<file path="config.mk">
export PLATFORM = ihp-sg13g2
export DESIGN_NAME = slave_port_param
export DESIGN_NICKNAME = d
export VERILOG_FILES = /design/src/rtl/serial_bus_pkg.sv /design/src/rtl/sbus_shift_reg.sv /design/src/rtl/slave_port_param.sv
export SDC_FILE = /design/constraint.sdc
export NUM_CORES = 1
export LEC_CHECK = 0
export BUFFER_PORTS_ARGS = -buffer_cell sg13g2_buf_2
export CAP_MARGIN = 40
export CORE_ASPECT_RATIO = 0.9
export CORE_MARGIN = 18
export CORE_UTILIZATION = 57
export CTS_CLUSTER_SIZE = 6
export DETAILED_ROUTE_END_ITERATION = 16
export PLACE_DENSITY = 0.85
export SYNTH_ARGS = -nofsm -noshare
export SYNTH_HDL_FRONTEND = slang
export SYNTH_SLANG_ARGS = --single-unit
</file>
<file path="constraint.sdc">
create_clock -name clk -period 1.7 [get_ports clk]
set_input_delay 0 -clock clk [delete_from_list [all_inputs] [get_ports clk]]
set_output_delay 0 -clock clk [all_outputs]
set_load 0.02 [all_outputs]
</file>
<file path="src/rtl/serial_bus_pkg.sv">
// Shared types and helpers for the serial-bus slave port: FSM state encoding,
// bit-counter sizing and the even-parity helper used by the optional parity
// mode (SLAVE_PORT_PARITY_EN).
package serial_bus_pkg;

    typedef enum logic [2:0] {
        IDLE      = 3'd0,
        RX_WR     = 3'd1,
        RX_RD     = 3'd2,
        WAIT_DATA = 3'd3,
        RESP      = 3'd4
    } sbus_state_e;

    // Widest vector the parity helper accepts; callers zero-extend into it.
    localparam int unsigned PARITY_MAX_WIDTH = 64;

    // Counter width able to hold every value 0..max_len.
    function automatic int unsigned bit_cnt_width(input int unsigned max_len);
        return $clog2(max_len + 32'd1);
    endfunction

    // Even-parity bit: the value that makes the total number of ones even.
    function automatic logic even_parity(input logic [PARITY_MAX_WIDTH-1:0] vec);
        return ^vec;
    endfunction

endpackage

</file>
<file path="src/rtl/sbus_shift_reg.sv">
// MSB-first shift register with parallel load. Load wins over shift; the
// serial input enters at bit 0 so the first bit shifted in ends up as MSB.
module sbus_shift_reg #(
    parameter int WIDTH = 8
) (
    input  logic             clk,
    input  logic             rst,
    input  logic             load,
    input  logic [WIDTH-1:0] load_data,
    input  logic             shift_en,
    input  logic             serial_in,
    output logic [WIDTH-1:0] q
);

    logic [WIDTH-1:0] q_r;

    // Shift/load register; cleared by reset so no stale bits leak out.
    always_ff @(posedge clk) begin
        if (rst) begin
            q_r <= {WIDTH{1'b0}};
        end else if (load) begin
            q_r <= load_data;
        end else if (shift_en) begin
            q_r <= {q_r[WIDTH-2:0], serial_in};
        end else begin
            q_r <= q_r;
        end
    end

    assign q = q_r;

endmodule

</file>
<file path="src/rtl/slave_port_param.sv">
// Parametrised bit-serial bus slave port with base/mask address decode,
// frame-abort detection and a stallable serial read response.
// Optional feature: define SLAVE_PORT_PARITY_EN to add an even-parity bit to
// write frames, read frames and read responses.
module slave_port_param
    import serial_bus_pkg::*;
#(
    parameter int                    ADDR_WIDTH = 12,
    parameter int                    DATA_WIDTH = 8,
    parameter logic [ADDR_WIDTH-1:0] BASE_ADDR  = 12'h800,
    parameter logic [ADDR_WIDTH-1:0] ADDR_MASK  = 12'hF00
) (
    input  logic                  clk,
    input  logic                  rst,
    input  logic                  write_enable,
    input  logic                  read_enable,
    input  logic                  m_valid,
    input  logic                  rx_address,
    input  logic                  rx_data,
    input  logic                  m_ready,
    input  logic [DATA_WIDTH-1:0] data_input,
    input  logic                  data_input_valid,
    output logic                  s_ready,
    output logic                  s_valid,
    output logic                  tx_data,
    output logic [ADDR_WIDTH-1:0] address,
    output logic [DATA_WIDTH-1:0] data,
    output logic                  wr_strobe,
    output logic                  rd_req,
    output logic                  frame_err
);

`ifdef SLAVE_PORT_PARITY_EN
    localparam int PAR_BITS = 1;
`else
    localparam int PAR_BITS = 0;
`endif

    localparam int FRAME_LEN = (ADDR_WIDTH > DATA_WIDTH) ? ADDR_WIDTH : DATA_WIDTH;
    localparam int CNT_W     = int'(bit_cnt_width(FRAME_LEN + PAR_BITS));
    localparam int TX_W      = DATA_WIDTH + PAR_BITS;

    localparam logic [CNT_W-1:0] WR_LAST  = CNT_W'(FRAME_LEN - 1 + PAR_BITS);
    localparam logic [CNT_W-1:0] RD_LAST  = CNT_W'(ADDR_WIDTH - 1 + PAR_BITS);
    localparam logic [CNT_W-1:0] TX_LAST  = CNT_W'(TX_W - 1);
    localparam logic [CNT_W-1:0] ADDR_CNT = CNT_W'(ADDR_WIDTH);
    localparam logic [CNT_W-1:0] DATA_CNT = CNT_W'(DATA_WIDTH);
    localparam logic [CNT_W-1:0] CNT_ONE  = CNT_W'(1);

    sbus_state_e            state_r, state_next_s;
    logic [CNT_W-1:0]       cnt_r, cnt_next_s;

    logic [ADDR_WIDTH-1:0]  addr_q_s, addr_next_s;
    logic [DATA_WIDTH-1:0]  data_q_s, data_next_s;
    logic [TX_W-1:0]        tx_q_s, tx_load_data_s;

    logic addr_shift_s, data_shift_s, tx_load_s, tx_shift_s;
    logic decode_hit_s, par_addr_ok_s, par_data_ok_s;
    logic wr_strobe_next_s, rd_req_next_s, frame_err_next_s;
    logic addr_commit_s, data_commit_s;

    logic                  s_ready_r, s_valid_r, wr_strobe_r, rd_req_r, frame_err_r;
    logic [ADDR_WIDTH-1:0] address_r;
    logic [DATA_WIDTH-1:0] data_r;

    sbus_shift_reg #(.WIDTH(ADDR_WIDTH)) u_addr_rx (
        .clk       (clk),
        .rst       (rst),
        .load      (1'b0),
        .load_data ({ADDR_WIDTH{1'b0}}),
        .shift_en  (addr_shift_s),
        .serial_in (rx_address),
        .q         (addr_q_s)
    );

    sbus_shift_reg #(.WIDTH(DATA_WIDTH)) u_data_rx (
        .clk       (clk),
        .rst       (rst),
        .load      (1'b0),
        .load_data ({DATA_WIDTH{1'b0}}),
        .shift_en  (data_shift_s),
        .serial_in (rx_data),
        .q         (data_q_s)
    );

    // Zeros shift in behind the response, so the register drains to 0 and
    // tx_data idles low once a response completes.
    sbus_shift_reg #(.WIDTH(TX_W)) u_data_tx (
        .clk       (clk),
        .rst       (rst),
        .load      (tx_load_s),
        .load_data (tx_load_data_s),
        .shift_en  (tx_shift_s),
        .serial_in (1'b0),
        .q         (tx_q_s)
    );

    // Value the rx registers will hold after this edge; the decode on the
    // final bit edge must see the complete address including that bit.
    assign addr_next_s  = addr_shift_s ? {addr_q_s[ADDR_WIDTH-2:0], rx_address} : addr_q_s;
    assign data_next_s  = data_shift_s ? {data_q_s[DATA_WIDTH-2:0], rx_data} : data_q_s;
    assign decode_hit_s = ((addr_next_s & ADDR_MASK) == (BASE_ADDR & ADDR_MASK));

`ifdef SLAVE_PORT_PARITY_EN
    // The parity cycle follows the last payload bit, so the rx registers are
    // already complete when it is checked.
    assign par_addr_ok_s  = (rx_address == even_parity(PARITY_MAX_WIDTH'(addr_q_s)));
    assign par_data_ok_s  = (rx_data == even_parity(PARITY_MAX_WIDTH'(data_q_s)));
    assign tx_load_data_s = {data_input, even_parity(PARITY_MAX_WIDTH'(data_input))};
`else
    assign par_addr_ok_s  = 1'b1;
    assign par_data_ok_s  = 1'b1;
    assign tx_load_data_s = data_input;
`endif

    // FSM state and bit counter.
    always_ff @(posedge clk) begin
        if (rst) begin
            state_r <= IDLE;
            cnt_r   <= {CNT_W{1'b0}};
        end else begin
            state_r <= state_next_s;
            cnt_r   <= cnt_next_s;
        end
    end

    // Next-state, counter, shift controls and next values of pulse outputs.
    always_comb begin
        state_next_s     = state_r;
        cnt_next_s       = cnt_r;
        addr_shift_s     = 1'b0;
        data_shift_s     = 1'b0;
        tx_load_s        = 1'b0;
        tx_shift_s       = 1'b0;
        wr_strobe_next_s = 1'b0;
        rd_req_next_s    = 1'b0;
        frame_err_next_s = 1'b0;
        addr_commit_s    = 1'b0;
        data_commit_s    = 1'b0;

        case (state_r)
            IDLE: begin
                if (write_enable && read_enable) begin
                    frame_err_next_s = 1'b1;
                end else if (m_valid && write_enable) begin
                    addr_shift_s = 1'b1;
                    data_shift_s = 1'b1;
                    cnt_next_s   = CNT_ONE;
                    state_next_s = RX_WR;
                end else if (m_valid && read_enable) begin
                    addr_shift_s = 1'b1;
                    cnt_next_s   = CNT_ONE;
                    state_next_s = RX_RD;
                end else begin
                    cnt_next_s = {CNT_W{1'b0}};
                end
            end

            RX_WR: begin
                if (!m_valid) begin
                    frame_err_next_s = 1'b1;
                    state_next_s     = IDLE;
                end else begin
                    addr_shift_s = (cnt_r < ADDR_CNT);
                    data_shift_s = (cnt_r < DATA_CNT);
                    if (cnt_r == WR_LAST) begin
                        state_next_s = IDLE;
                        if (!(par_addr_ok_s && par_data_ok_s)) begin
                            frame_err_next_s = 1'b1;
                        end else if (decode_hit_s) begin
                            addr_commit_s    = 1'b1;
                            data_commit_s    = 1'b1;
                            wr_strobe_next_s = 1'b1;
                        end else begin
                            wr_strobe_next_s = 1'b0;
                        end
                    end else begin
                        cnt_next_s = cnt_r + CNT_ONE;
                    end
                end
            end

            RX_RD: begin
                if (!m_valid) begin
                    frame_err_next_s = 1'b1;
                    state_next_s     = IDLE;
                end else begin
                    addr_shift_s = (cnt_r < ADDR_CNT);
                    if (cnt_r == RD_LAST) begin
                        if (!par_addr_ok_s) begin
                            frame_err_next_s = 1'b1;
                            state_next_s     = IDLE;
                        end else if (decode_hit_s) begin
                            addr_commit_s = 1'b1;
                            rd_req_next_s = 1'b1;
                            state_next_s  = WAIT_DATA;
                        end else begin
                            state_next_s = IDLE;
                        end
                    end else begin
                        cnt_next_s = cnt_r + CNT_ONE;
                    end
                end
            end

            WAIT_DATA: begin
                if (data_input_valid) begin
                    tx_load_s    = 1'b1;
                    cnt_next_s   = {CNT_W{1'b0}};
                    state_next_s = RESP;
                end else begin
                    state_next_s = WAIT_DATA;
                end
            end

            RESP: begin
                if (m_ready) begin
                    tx_shift_s = 1'b1;
                    if (cnt_r == TX_LAST) begin
                        cnt_next_s   = {CNT_W{1'b0}};
                        state_next_s = IDLE;
                    end else begin
                        cnt_next_s = cnt_r + CNT_ONE;
                    end
                end else begin
                    tx_shift_s = 1'b0;
                end
            end

            default: begin
                state_next_s = IDLE;
                cnt_next_s   = {CNT_W{1'b0}};
            end
        endcase
    end

    // Registered outputs; handshake flags follow the upcoming state.
    always_ff @(posedge clk) begin
        if (rst) begin
            s_ready_r   <= 1'b0;
            s_valid_r   <= 1'b0;
            wr_strobe_r <= 1'b0;
            rd_req_r    <= 1'b0;
            frame_err_r <= 1'b0;
            address_r   <= {ADDR_WIDTH{1'b0}};
            data_r      <= {DATA_WIDTH{1'b0}};
        end else begin
            s_ready_r   <= (state_next_s == IDLE);
            s_valid_r   <= (state_next_s == RESP);
            wr_strobe_r <= wr_strobe_next_s;
            rd_req_r    <= rd_req_next_s;
            frame_err_r <= frame_err_next_s;
            if (addr_commit_s) begin
                address_r <= addr_next_s;
            end else begin
                address_r <= address_r;
            end
            if (data_commit_s) begin
                data_r <= data_next_s;
            end else begin
                data_r <= data_r;
            end
        end
    end

    assign s_ready   = s_ready_r;
    assign s_valid   = s_valid_r;
    assign tx_data   = tx_q_s[TX_W-1];
    assign address   = address_r;
    assign data      = data_r;
    assign wr_strobe = wr_strobe_r;
    assign rd_req    = rd_req_r;
    assign frame_err = frame_err_r;

endmodule

</file>
# --- Word level (Yosys, flattened, before mapping) ---
# Index checks and enable logic that the tools add are counted.
word_totals:
  register_bits: 60
  inputBits: 17
  elab_cells: 84
classes:
  add_sub_neg: 1
  n_lt_le_gt_ge: 2
  eq_ne: 13
  muxes: 46
  bitwise_logic: 1
  reduce_logical: 9
ops:
  columns: ["cell", "n"]
  rows:
  - ["2-to-1 mux 3 bit", 10]
  - ["2-to-1 mux 4 bit", 6]
  - ["2-to-1 mux 8 bit", 3]
  - ["2-to-1 mux 1 bit", 20]
  - ["case mux 4 bit (4 select lines)", 1]
  - ["case mux 3 bit (5 select lines)", 1]
  - ["2-to-1 mux 12 bit", 1]
  - ["equality test 4 bit, second input constant", 2]
  - ["less-than comparator 4 bit, second input constant", 2]
  - ["inequality test 2 bit, second input constant", 4]
  - ["equality test 3 x 2 -> 1 bit, second input constant", 2]
  - ["equality test 3 bit, second input constant", 2]
  - ["logical NOT 3 bit", 2]
  - ["case mux 1 bit (2 select lines)", 3]
  - ["AND reduction 5 bit", 1]
  - ["adder 4 x 1 -> 4 bit, second input constant", 1]
  - ["equality test 4 x 3 -> 1 bit, second input constant", 1]
  - ["OR reduction 2 bit", 2]
  - ["equality test 3 x 1 -> 1 bit, second input constant", 1]
  - ["logical AND 1 bit", 3]
  - ["2-to-1 mux 2 bit", 1]
  - ["inequality test 2 x 1 -> 1 bit, second input constant", 1]
  - ["nonzero test 2 bit", 1]
  - ["inverter 1 bit", 1]

# --- Longest topological paths before layout ---
# Gate-level depths: netlist of the first run.
depth:
  ltp_word: 12
  depth_mapped: 8
  mapped_depth_nobuf: 5

# --- Cells and area by module ---
# Synthesis of the first run repeated with hierarchy kept, for this count alone.
hier_totals:
  hier_cells: 363
  area_unflattened_um2: 6145.2
modules_own_cells:
  columns: ["module", "instances", "cells_each", "area_each_um2", "seq_area_each_um2"]
  rows:
  - ["slave_port_param", 1, 211, 3303.8, 1518.7]
  - ["sbus_shift_reg at u_data_rx ...", 2, 43, 807.4, 391.9]
  - ["sbus_shift_reg at u_addr_rx", 1, 66, 1226.5, 587.9]

# --- Worst setup path before layout of the first run ---
# Ideal clock, no wire load.
synth_path:
  kind: "flip-flop to flip-flop"
  startpoint: "register state_r[1]"
  endpoint: "register address_r[5] (netlist: address[5])"
  setup_ps: 122
  arrival_ps: 1046
  required_time_ps: 1578
  path_slack_ps: 533
  path_stages_with_launch: 8
  n_path_buf: 2
  path_cell_list: "dfrbpq_1 buf_16 xor2_1 nand4_1 nand2_2 buf_8 mux2_2 mux2_1"
synth_via:
  elab_chain_len: 9
  elab_cells_between_ends: 11
  cone_classes: "3 x eq/ne; 6 x mux; 2 x reduce/logical"
synth_rtl:
  columns: ["item", "line", "source"]
  rows:
  - ["start: declaration", "slave_port_param.sv:50", "sbus_state_e state_r, state_next_s;"]
  - ["start signal: assignment", "slave_port_param.sv:122", "state_r <= state_next_s;"]
  - ["equality test 3 x 1 -> 1 bit or equality test 3 x 2 -> 1 bit (tied branches)", "slave_port_param.sv:141", "case (state_r)"]
  - ["OR reduction 2 bit (no line)", null, null]
  - ["case mux 1 bit (2 select lines)", "slave_port_param.sv:141", null]
  - ["2-to-1 mux 12 bit", null, null]
  - ["equality test 4 bit", "slave_port_param.sv:102", "assign decode_hit_s = ((addr_next_s & ADDR_MASK) == (BASE_ADDR & ADDR_MASK));"]
  - ["2-to-1 mux 1 bit", "slave_port_param.sv:170, slave_port_param.sv:193", null]
  - ["2-to-1 mux 1 bit", "slave_port_param.sv:189", "if (cnt_r == RD_LAST) begin"]
  - ["2-to-1 mux 1 bit", "slave_port_param.sv:160", "if (!m_valid) begin"]
  - ["2-to-1 mux 1 bit", null, null]
  - ["end signal: assignment", "slave_port_param.sv:245", "address_r <= {ADDR_WIDTH{1'b0}};"]
  - ["end signal: assignment", "slave_port_param.sv:254", "address_r <= addr_next_s;"]
  - ["end signal: assignment", "slave_port_param.sv:256", "address_r <= address_r;"]
  - ["end: declaration", "slave_port_param.sv:63", "logic [ADDR_WIDTH-1:0] address_r;"]
# Parallel ways exist; a longest one is shown, timed or not.
# A chain may end at the register's enable or synchronous reset.

# --- Final worst setup path of the first run ---
layout_path:
  startpoint: "register cnt_r[3]"
  endpoint: "register address_r[6] (netlist: address[6])"
layout_via:
  elab_chain_len: 9
  elab_cells_between_ends: 10
  cone_classes: "1 x order compare; 2 x eq/ne; 7 x mux"
layout_rtl:
  columns: ["item", "line", "source"]
  rows:
  - ["start: declaration", "slave_port_param.sv:51", "logic [CNT_W-1:0] cnt_r, cnt_next_s;"]
  - ["start signal: assignment", "slave_port_param.sv:120", "cnt_r <= {CNT_W{1'b0}};"]
  - ["start signal: assignment", "slave_port_param.sv:123", "cnt_r <= cnt_next_s;"]
  - ["less-than comparator 4 bit", "slave_port_param.sv:164, slave_port_param.sv:188", null]
  - ["2-to-1 mux 1 bit", "slave_port_param.sv:160, slave_port_param.sv:184", null]
  - ["case mux 1 bit (2 select lines)", "slave_port_param.sv:141", null]
  - ["2-to-1 mux 12 bit", null, null]
  - ["equality test 4 bit", "slave_port_param.sv:102", null]
  - ["2-to-1 mux 1 bit", "slave_port_param.sv:170, slave_port_param.sv:193", null]
  - ["2-to-1 mux 1 bit", "slave_port_param.sv:189", null]
  - ["2-to-1 mux 1 bit", "slave_port_param.sv:160", null]
  - ["2-to-1 mux 1 bit", null, null]
# Parallel ways exist; a longest one is shown, timed or not.

==> results_dict.tcl, run 1 <==
set metrics [dict create \
    ys_ff_latch 59 \
    drc 0 \
    hold_violations 0 \
    root_buffer "buf_4" \
    cts_repair_resize_count 0 \
    min_path_type "in2reg" \
    gr-total-overflow 0 \
    tightest_slew_ns 0.338 \
    nets 436 \
    crit_path_max_fanout 6 \
    p_leak_nw 200 \
    ant_nets 0 \
    synth_seq_area_share_pct 54.3 \
    rsz0062_at_grt "false" \
    diodes 0 \
    grt_max_degree 17 \
    via_count 2294 \
    hpwl_um 6770 \
    tap_cells 0 \
    postSynthCellCount 286 \
    syn_area_per_cell_sq_um 18.6 \
    fillerInstances 408 \
    start_util_pct 57.9 \
    path_clk_slew_ns 0.03 \
    wirelength_um 9200 \
    max_freq_mhz 694 \
    powerDensity_nw_per_um2 475 \
    finalSetupTns_ns 0 \
    grt_pass1_vias 2365 \
    core-area_sq_um 9190 \
    grt_pass1_wl_um 14900 \
    die-area_sq_um 17600 \
    power_mw 3.17 \
    areaGrowthSynthToFinish_pct 25.3 \
    critPathKind "reg2reg" \
    drt-pass1-iter-count 4 \
    worst_setup_path_start_kind "register" \
    io_pins 43 \
    cts.sinks 59 \
    io_buffers 42 \
    r2r_slack_ns 0.26 \
    setup_viol 0 \
    layout_min_cycle_time_ns 1.44 \
    maxCapViolations 0 \
    gp_congestion 0.486 \
    hold_buffers 12 \
    violations "max-fanout violations" \
    cts_tree "done" \
    yosys_most_used_dff "dfrbpq_1" \
    die_w_um 138 \
    cts_setup_buffers 0 \
    vdd_ir_drop_max_v 0.00295 \
    status "finished with violations" \
    required_ns 1.91 \
    numCtsBuffers 17 \
    grtUsageTotal_pct 7.60 \
    ys_warn_count 1 \
    maxSlewViolCount 0 \
    synth_area_sq_um 5320 \
    ctsHtreeMaxLevel 4 \
    final_cell_mix "dfrbpq_1 (59), tiehi (59), buf_2 (44), mux2_1 (32), nor2b_1 (29)" \
    dr.first_iter.drc_count 153 \
    skew_ns 0.00379 \
    clock_latency_ns 0.33 \
    cts.path.max_buffers 2 \
    arrival_ns 1.65 \
    die_h_um 128 \
    yosysUniqueCellTypes 33 \
    max_slew_margin_pct 86.5 \
    antenna_found_initial 0 \
    critPathCaptureType "register" \
    drv_fanout 1 \
    rows 24 \
    layout-drive-gt1-share_pct 16.4 \
    wl_per_cell_um 21.8 \
    post-route-period-util_pct 84.7 \
    post_drt_via_cell_ratio 5.44 \
]
## report_power, final
part	switching, mW	internal [mW]	total (mW)
clock	0.399	0.716	1.11
sequential	0.00395	1.89	1.90
combinational	0.0810	0.0741	0.155
## cell usage after synthesis, types with 3 or more instances
library cell	instances	area share, %
mux2_2	5	1.9
inv_1	15	1.5
nor2_1	20	2.7
nand3b_1	3	0.72
buf_1	9	1.2
buf_4	4	1.1
nor2b_1	29	4.9
a21oi_1	7	1.2
a22oi_1	3	0.61
nand4_1	6	1.2
nand3_1	15	2.6
dfrbpq_1	59	54
o21ai_1	11	1.9
nor3_1	10	1.7
mux2_1	32	11
xor2_1	3	0.82
nand2_1	18	2.5
and2_1	16	2.7
## final cells by class
type | instances | area, sq um | share of cell area (%)
inverter | 15 | 81.6 | 1.22
clock inverter | 5 | 27.2 | 0.408
multi-input combinational | 194 | 2130 | 32.0
tie | 59 | 428 | 6.42
sequential | 59 | 2890 | 43.3
clock buffer | 17 | 392 | 5.88
timing repair buffer | 73 | 719 | 10.8
## path summary, 6_finish.rpt
| path | depth (start not counted) | endpoint | startpoint |
|---|---|---|---|
| max reg2reg | 5 | address[6] | cnt_r[3] |
| min reg2reg | 1 | address[10] | address[10] |
| max | 5 | address[6] | cnt_r[3] |
| min | 4 | frame_err | write_enable |
## per-stage QoR
stage / cells / worst slack, ns / hold WS (ns) / utilization [%] / instance area, sq um
floorplan: 344 / 0.533 / 0.106 / - / 5740
global placement: 388 / 0.360 / 0.174 / 65.9 / 6050
detailed placement: 388 / 0.263 / 0.193 / 65.9 / 6050
CTS: 422 / 0.254 / 0.0129 / 72.6 / 6670
global route: 422 / 0.125 / 0.0414 / 72.6 / 6670
finish: 422 / 0.260 / 0.0197 / 72.6 / 6670
## registers in the layout, summed over array words and instances, names as in the netlist, 3 cells and up
signal	flops
address	12
cnt_r	4
data	8
state_r	3
u_addr_rx.q	12
u_data_rx.q	8
u_data_tx.q	8
## logic make-up after synthesis
kind of cell           share of synthesized area, %
multiplexers                                   12.8
buffers and inverters                          5.49
AND/OR/NAND/NOR                                22.0
other                                         0.136
flip-flops                                     54.3
XOR/XNOR                                      0.818
AO/OA/AOI/OAI                                  4.50
## per-layer routing
layer	GRT usage (%)	routed length, um	vias up
Metal5	0	0	-
Metal3	10.9	3750	46
Metal2	21.1	5260	1025
Metal4	0	193	0
Metal1	-	-	1223
## critical path, stage by stage, from the launching register on
cell and delay (ns):
dfrbpq_1 0.22, nor2b_1 0.18, and4_1 0.25, nand3_1 0.32
buf_1 0.21, mux2_1 0.15
No activity file was read; power rests on OpenSTA's default activity.
==> inputs of run 2 (changes only) <==
--- a/config.mk
+++ b/config.mk
@@ -9,10 +9,10 @@
 export CAP_MARGIN = 40
 export CORE_ASPECT_RATIO = 0.9
 export CORE_MARGIN = 18
-export CORE_UTILIZATION = 57
+export CORE_UTILIZATION = 51
 export CTS_CLUSTER_SIZE = 6
 export DETAILED_ROUTE_END_ITERATION = 16
-export PLACE_DENSITY = 0.85
+export PLACE_DENSITY = 0.81
 export SYNTH_ARGS = -nofsm -noshare
 export SYNTH_HDL_FRONTEND = slang
 export SYNTH_SLANG_ARGS = --single-unit
==> constraint.sdc (replaced) <==
create_clock -name clk -period 1.3 [get_ports clk]
set_input_delay 0 -clock clk [delete_from_list [all_inputs] [get_ports clk]]
set_output_delay 0 -clock clk [all_outputs]
set_load 0.02 [all_outputs]
==> run 2 against run 1 <==
  * The run still ends with max-fanout violations unresolved
  * Via count is 1.4% lower
  * Flip-flop and latch count stayed put
  * Setup slack worse by 0.17 ns
  * Critical endpoint is now cnt_r[2]
==> results_dict.tcl, run 2 (synthesis results as in run 1) <==
set metrics [dict create \
    root_buffer "buf_4" \
    tightest_slew_ns 0.229 \
    hold_end "frame_err" \
    setup_viol 0 \
    grtUsageTotal_pct 6.79 \
    vdd_ir_drop_max_v 0.00591 \
    cts.path.max_buffers 2 \
    wl_per_cell_um 20.7 \
    holdWs_ns 0.0300 \
    rows 25 \
    crit_path_max_fanout 7 \
    required_ns 1.51 \
    diodes 0 \
    hpwl_um 6870 \
    numCtsBuffers 17 \
    post_drt_via_cell_ratio 5.25 \
    sequentialPowerShare_pct 59.8 \
    pwr-share-clk_pct 35.1 \
    nets 445 \
    start_util_pct 52.6 \
    die_h_um 133 \
    via_count 2263 \
    power_mw 4.15 \
    cpPeakStageDelay_ns 0.23 \
    r2r-end "cnt_r[2]" \
    worst_setup_path_start_kind "register" \
    ctsHtreeMaxLevel 4 \
    p_int_mw 3.52 \
    grt_pass1_wl_um 14300 \
    finalSetupTns_ns 0 \
    maxSlewViolCount 0 \
    layout-drive-gt1-share_pct 18.3 \
    die_w_um 144 \
    rsz0062_at_grt "false" \
    reg2reg_depth 7 \
    drc 0 \
    instances_no_fill 431 \
    max_slew_margin_pct 90.9 \
    min_path_type "in2reg" \
    whs_path_depth 4 \
    ant_nets 0 \
    io_buffers 42 \
    violations "max-fanout violations" \
    clock_latency_ns 0.33 \
    skew_ns 0.00550 \
    final_cell_mix "dfrbpq_1 (59), tiehi (59), buf_2 (47), mux2_1 (32), nor2b_1 (28)" \
    dr.first_iter.drc_count 142 \
    dp.cells 393 \
    io_pins 43 \
    gp_congestion 0.485 \
    cts_tree "done" \
    critPathKind "reg2reg" \
    antenna_found_initial 0 \
    path_clk_slew_ns 0.03 \
    core-area_sq_um 10100 \
    tap_cells 0 \
    comb_power_share_pct 5.1 \
    layout_min_cycle_time_ns 1.21 \
    max_freq_mhz 826 \
    drt-pass1-iter-count 4 \
    grt_max_degree 17 \
    post-route-period-util_pct 93.1 \
    slowest_stage "dfrbpq_1" \
    hp-start "write_enable" \
    maxCapViolations 0 \
    r2r-start "state_r[1]" \
    powerDensity_nw_per_um2 612 \
    arrival_ns 1.42 \
    power.switching_mw 0.632 \
    gr-total-overflow 0 \
    grt_pass1_vias 2389 \
    path_cells "buf_2, nor2b_2, a22oi_1, nand4_1, buf_4, mux2_1, a21oi_2" \
    design_area_sq_um 6790 \
    critPathCaptureType "register" \
    hold_violations 0 \
    status "finished with violations" \
    r2r_slack_ns 0.09 \
    areaGrowthSynthToFinish_pct 27.6 \
    cp_num_buf_inv 2 \
    drv_fanout 1 \
    die-area_sq_um 19100 \
    switching_share_pct 15.2 \
    cts.sinks 59 \
    path_delay_family "buffers and inverters" \
    p_leak_nw 253 \
    placed_area_sq_um 6120 \
    wirelength_um 8930 \
]
run 2: cell types whose count changed in the layout (fill, tap and decap cells not counted):
| cell | before | now |
|---|---|---|
| nor2b_2 | 1 | 2 |
| buf_8 | 16 | 17 |
| buf_4 | 1 | 4 |
| and4_2 | 0 | 1 |
| and4_1 | 2 | 1 |
| buf_1 | 17 | 19 |
| buf_2 | 44 | 47 |
| nor3_2 | 0 | 1 |
| nor3_1 | 10 | 9 |
| nor2b_1 | 29 | 28 |
run 2: power by group through the flow:
| stage | registers (mW) | clock network [mW] | logic [mW] |
|---|---|---|---|
| 2_1_floorplan | 2.51 | 0 | 0.137 |
| 3_3_place_gp | 2.51 | 0 | 0.180 |
| 3_5_place_dp | 2.51 | 0 | 0.183 |
| 4_1_cts | 2.48 | 1.48 | 0.206 |
| 5_1_grt | 2.48 | 1.57 | 0.235 |
| 6_report | 2.48 | 1.46 | 0.214 |
run 2: worst max path at each step:
stage / startpoint / end / slack [ns] / depth (start not counted)
final: state_r[1] / cnt_r[2] / 0.09 / 7
after global routing: state_r[0] / u_data_tx.q[4] / 0.01 / 8
after CTS: state_r[1] / cnt_r[1] / 0.04 / 6
after detailed placement: state_r[1] / cnt_r[1] / 0.05 / 6
after global placement: state_r[1] / cnt_r[1] / 0.10 / 6
after floorplan: state_r[1] / address[5] / 0.13 / 7
run 2: final cells by class:
type / instances / area, sq um
fillers: 479 / 3320
flip-flops and latches: 59 / 2890
multi-input cells: 194 / 2140
repair buffers: 82 / 827
tie cells: 59 / 428
clock buffers: 17 / 392
inverters: 15 / 81.6
clock inverters: 5 / 27.2
run 2: worst reg2reg max path, stage delays in order, from the launching register on:
cell,delay [ns]
dfrbpq_1,0.23
buf_2,0.14
nor2b_2,0.18
a22oi_1,0.13
nand4_1,0.07
buf_4,0.11
mux2_1,0.16
a21oi_2,0.06
run 2: stage by stage:
stage               setup slack (ns)  util, %
detailed placement            0.0494     60.5
CTS                           0.0377     66.6
global route                  0.0148     67.1
global placement               0.103     60.5
floorplan                      0.133        -
finish                        0.0893     67.1
run 2: repair_timing:
action	4_1_cts	5_1_grt
endpoints found under the setup margin	0	14
setup buffers	0	4
resized for setup	0	5
hold endpoints to repair	16	0
hold buffers	12	0
run 2: per-layer routing:
layer   routed length, um  GRT usage [%]  share of wire [%]  vias to the layer above
Metal3               3980           11.4                 45                       45
Metal2               4700           16.2                 53                      978
Metal5                  0              0                  0                        -
Metal1                  -              -                  -                     1240
Metal4                246              0                2.8                        0
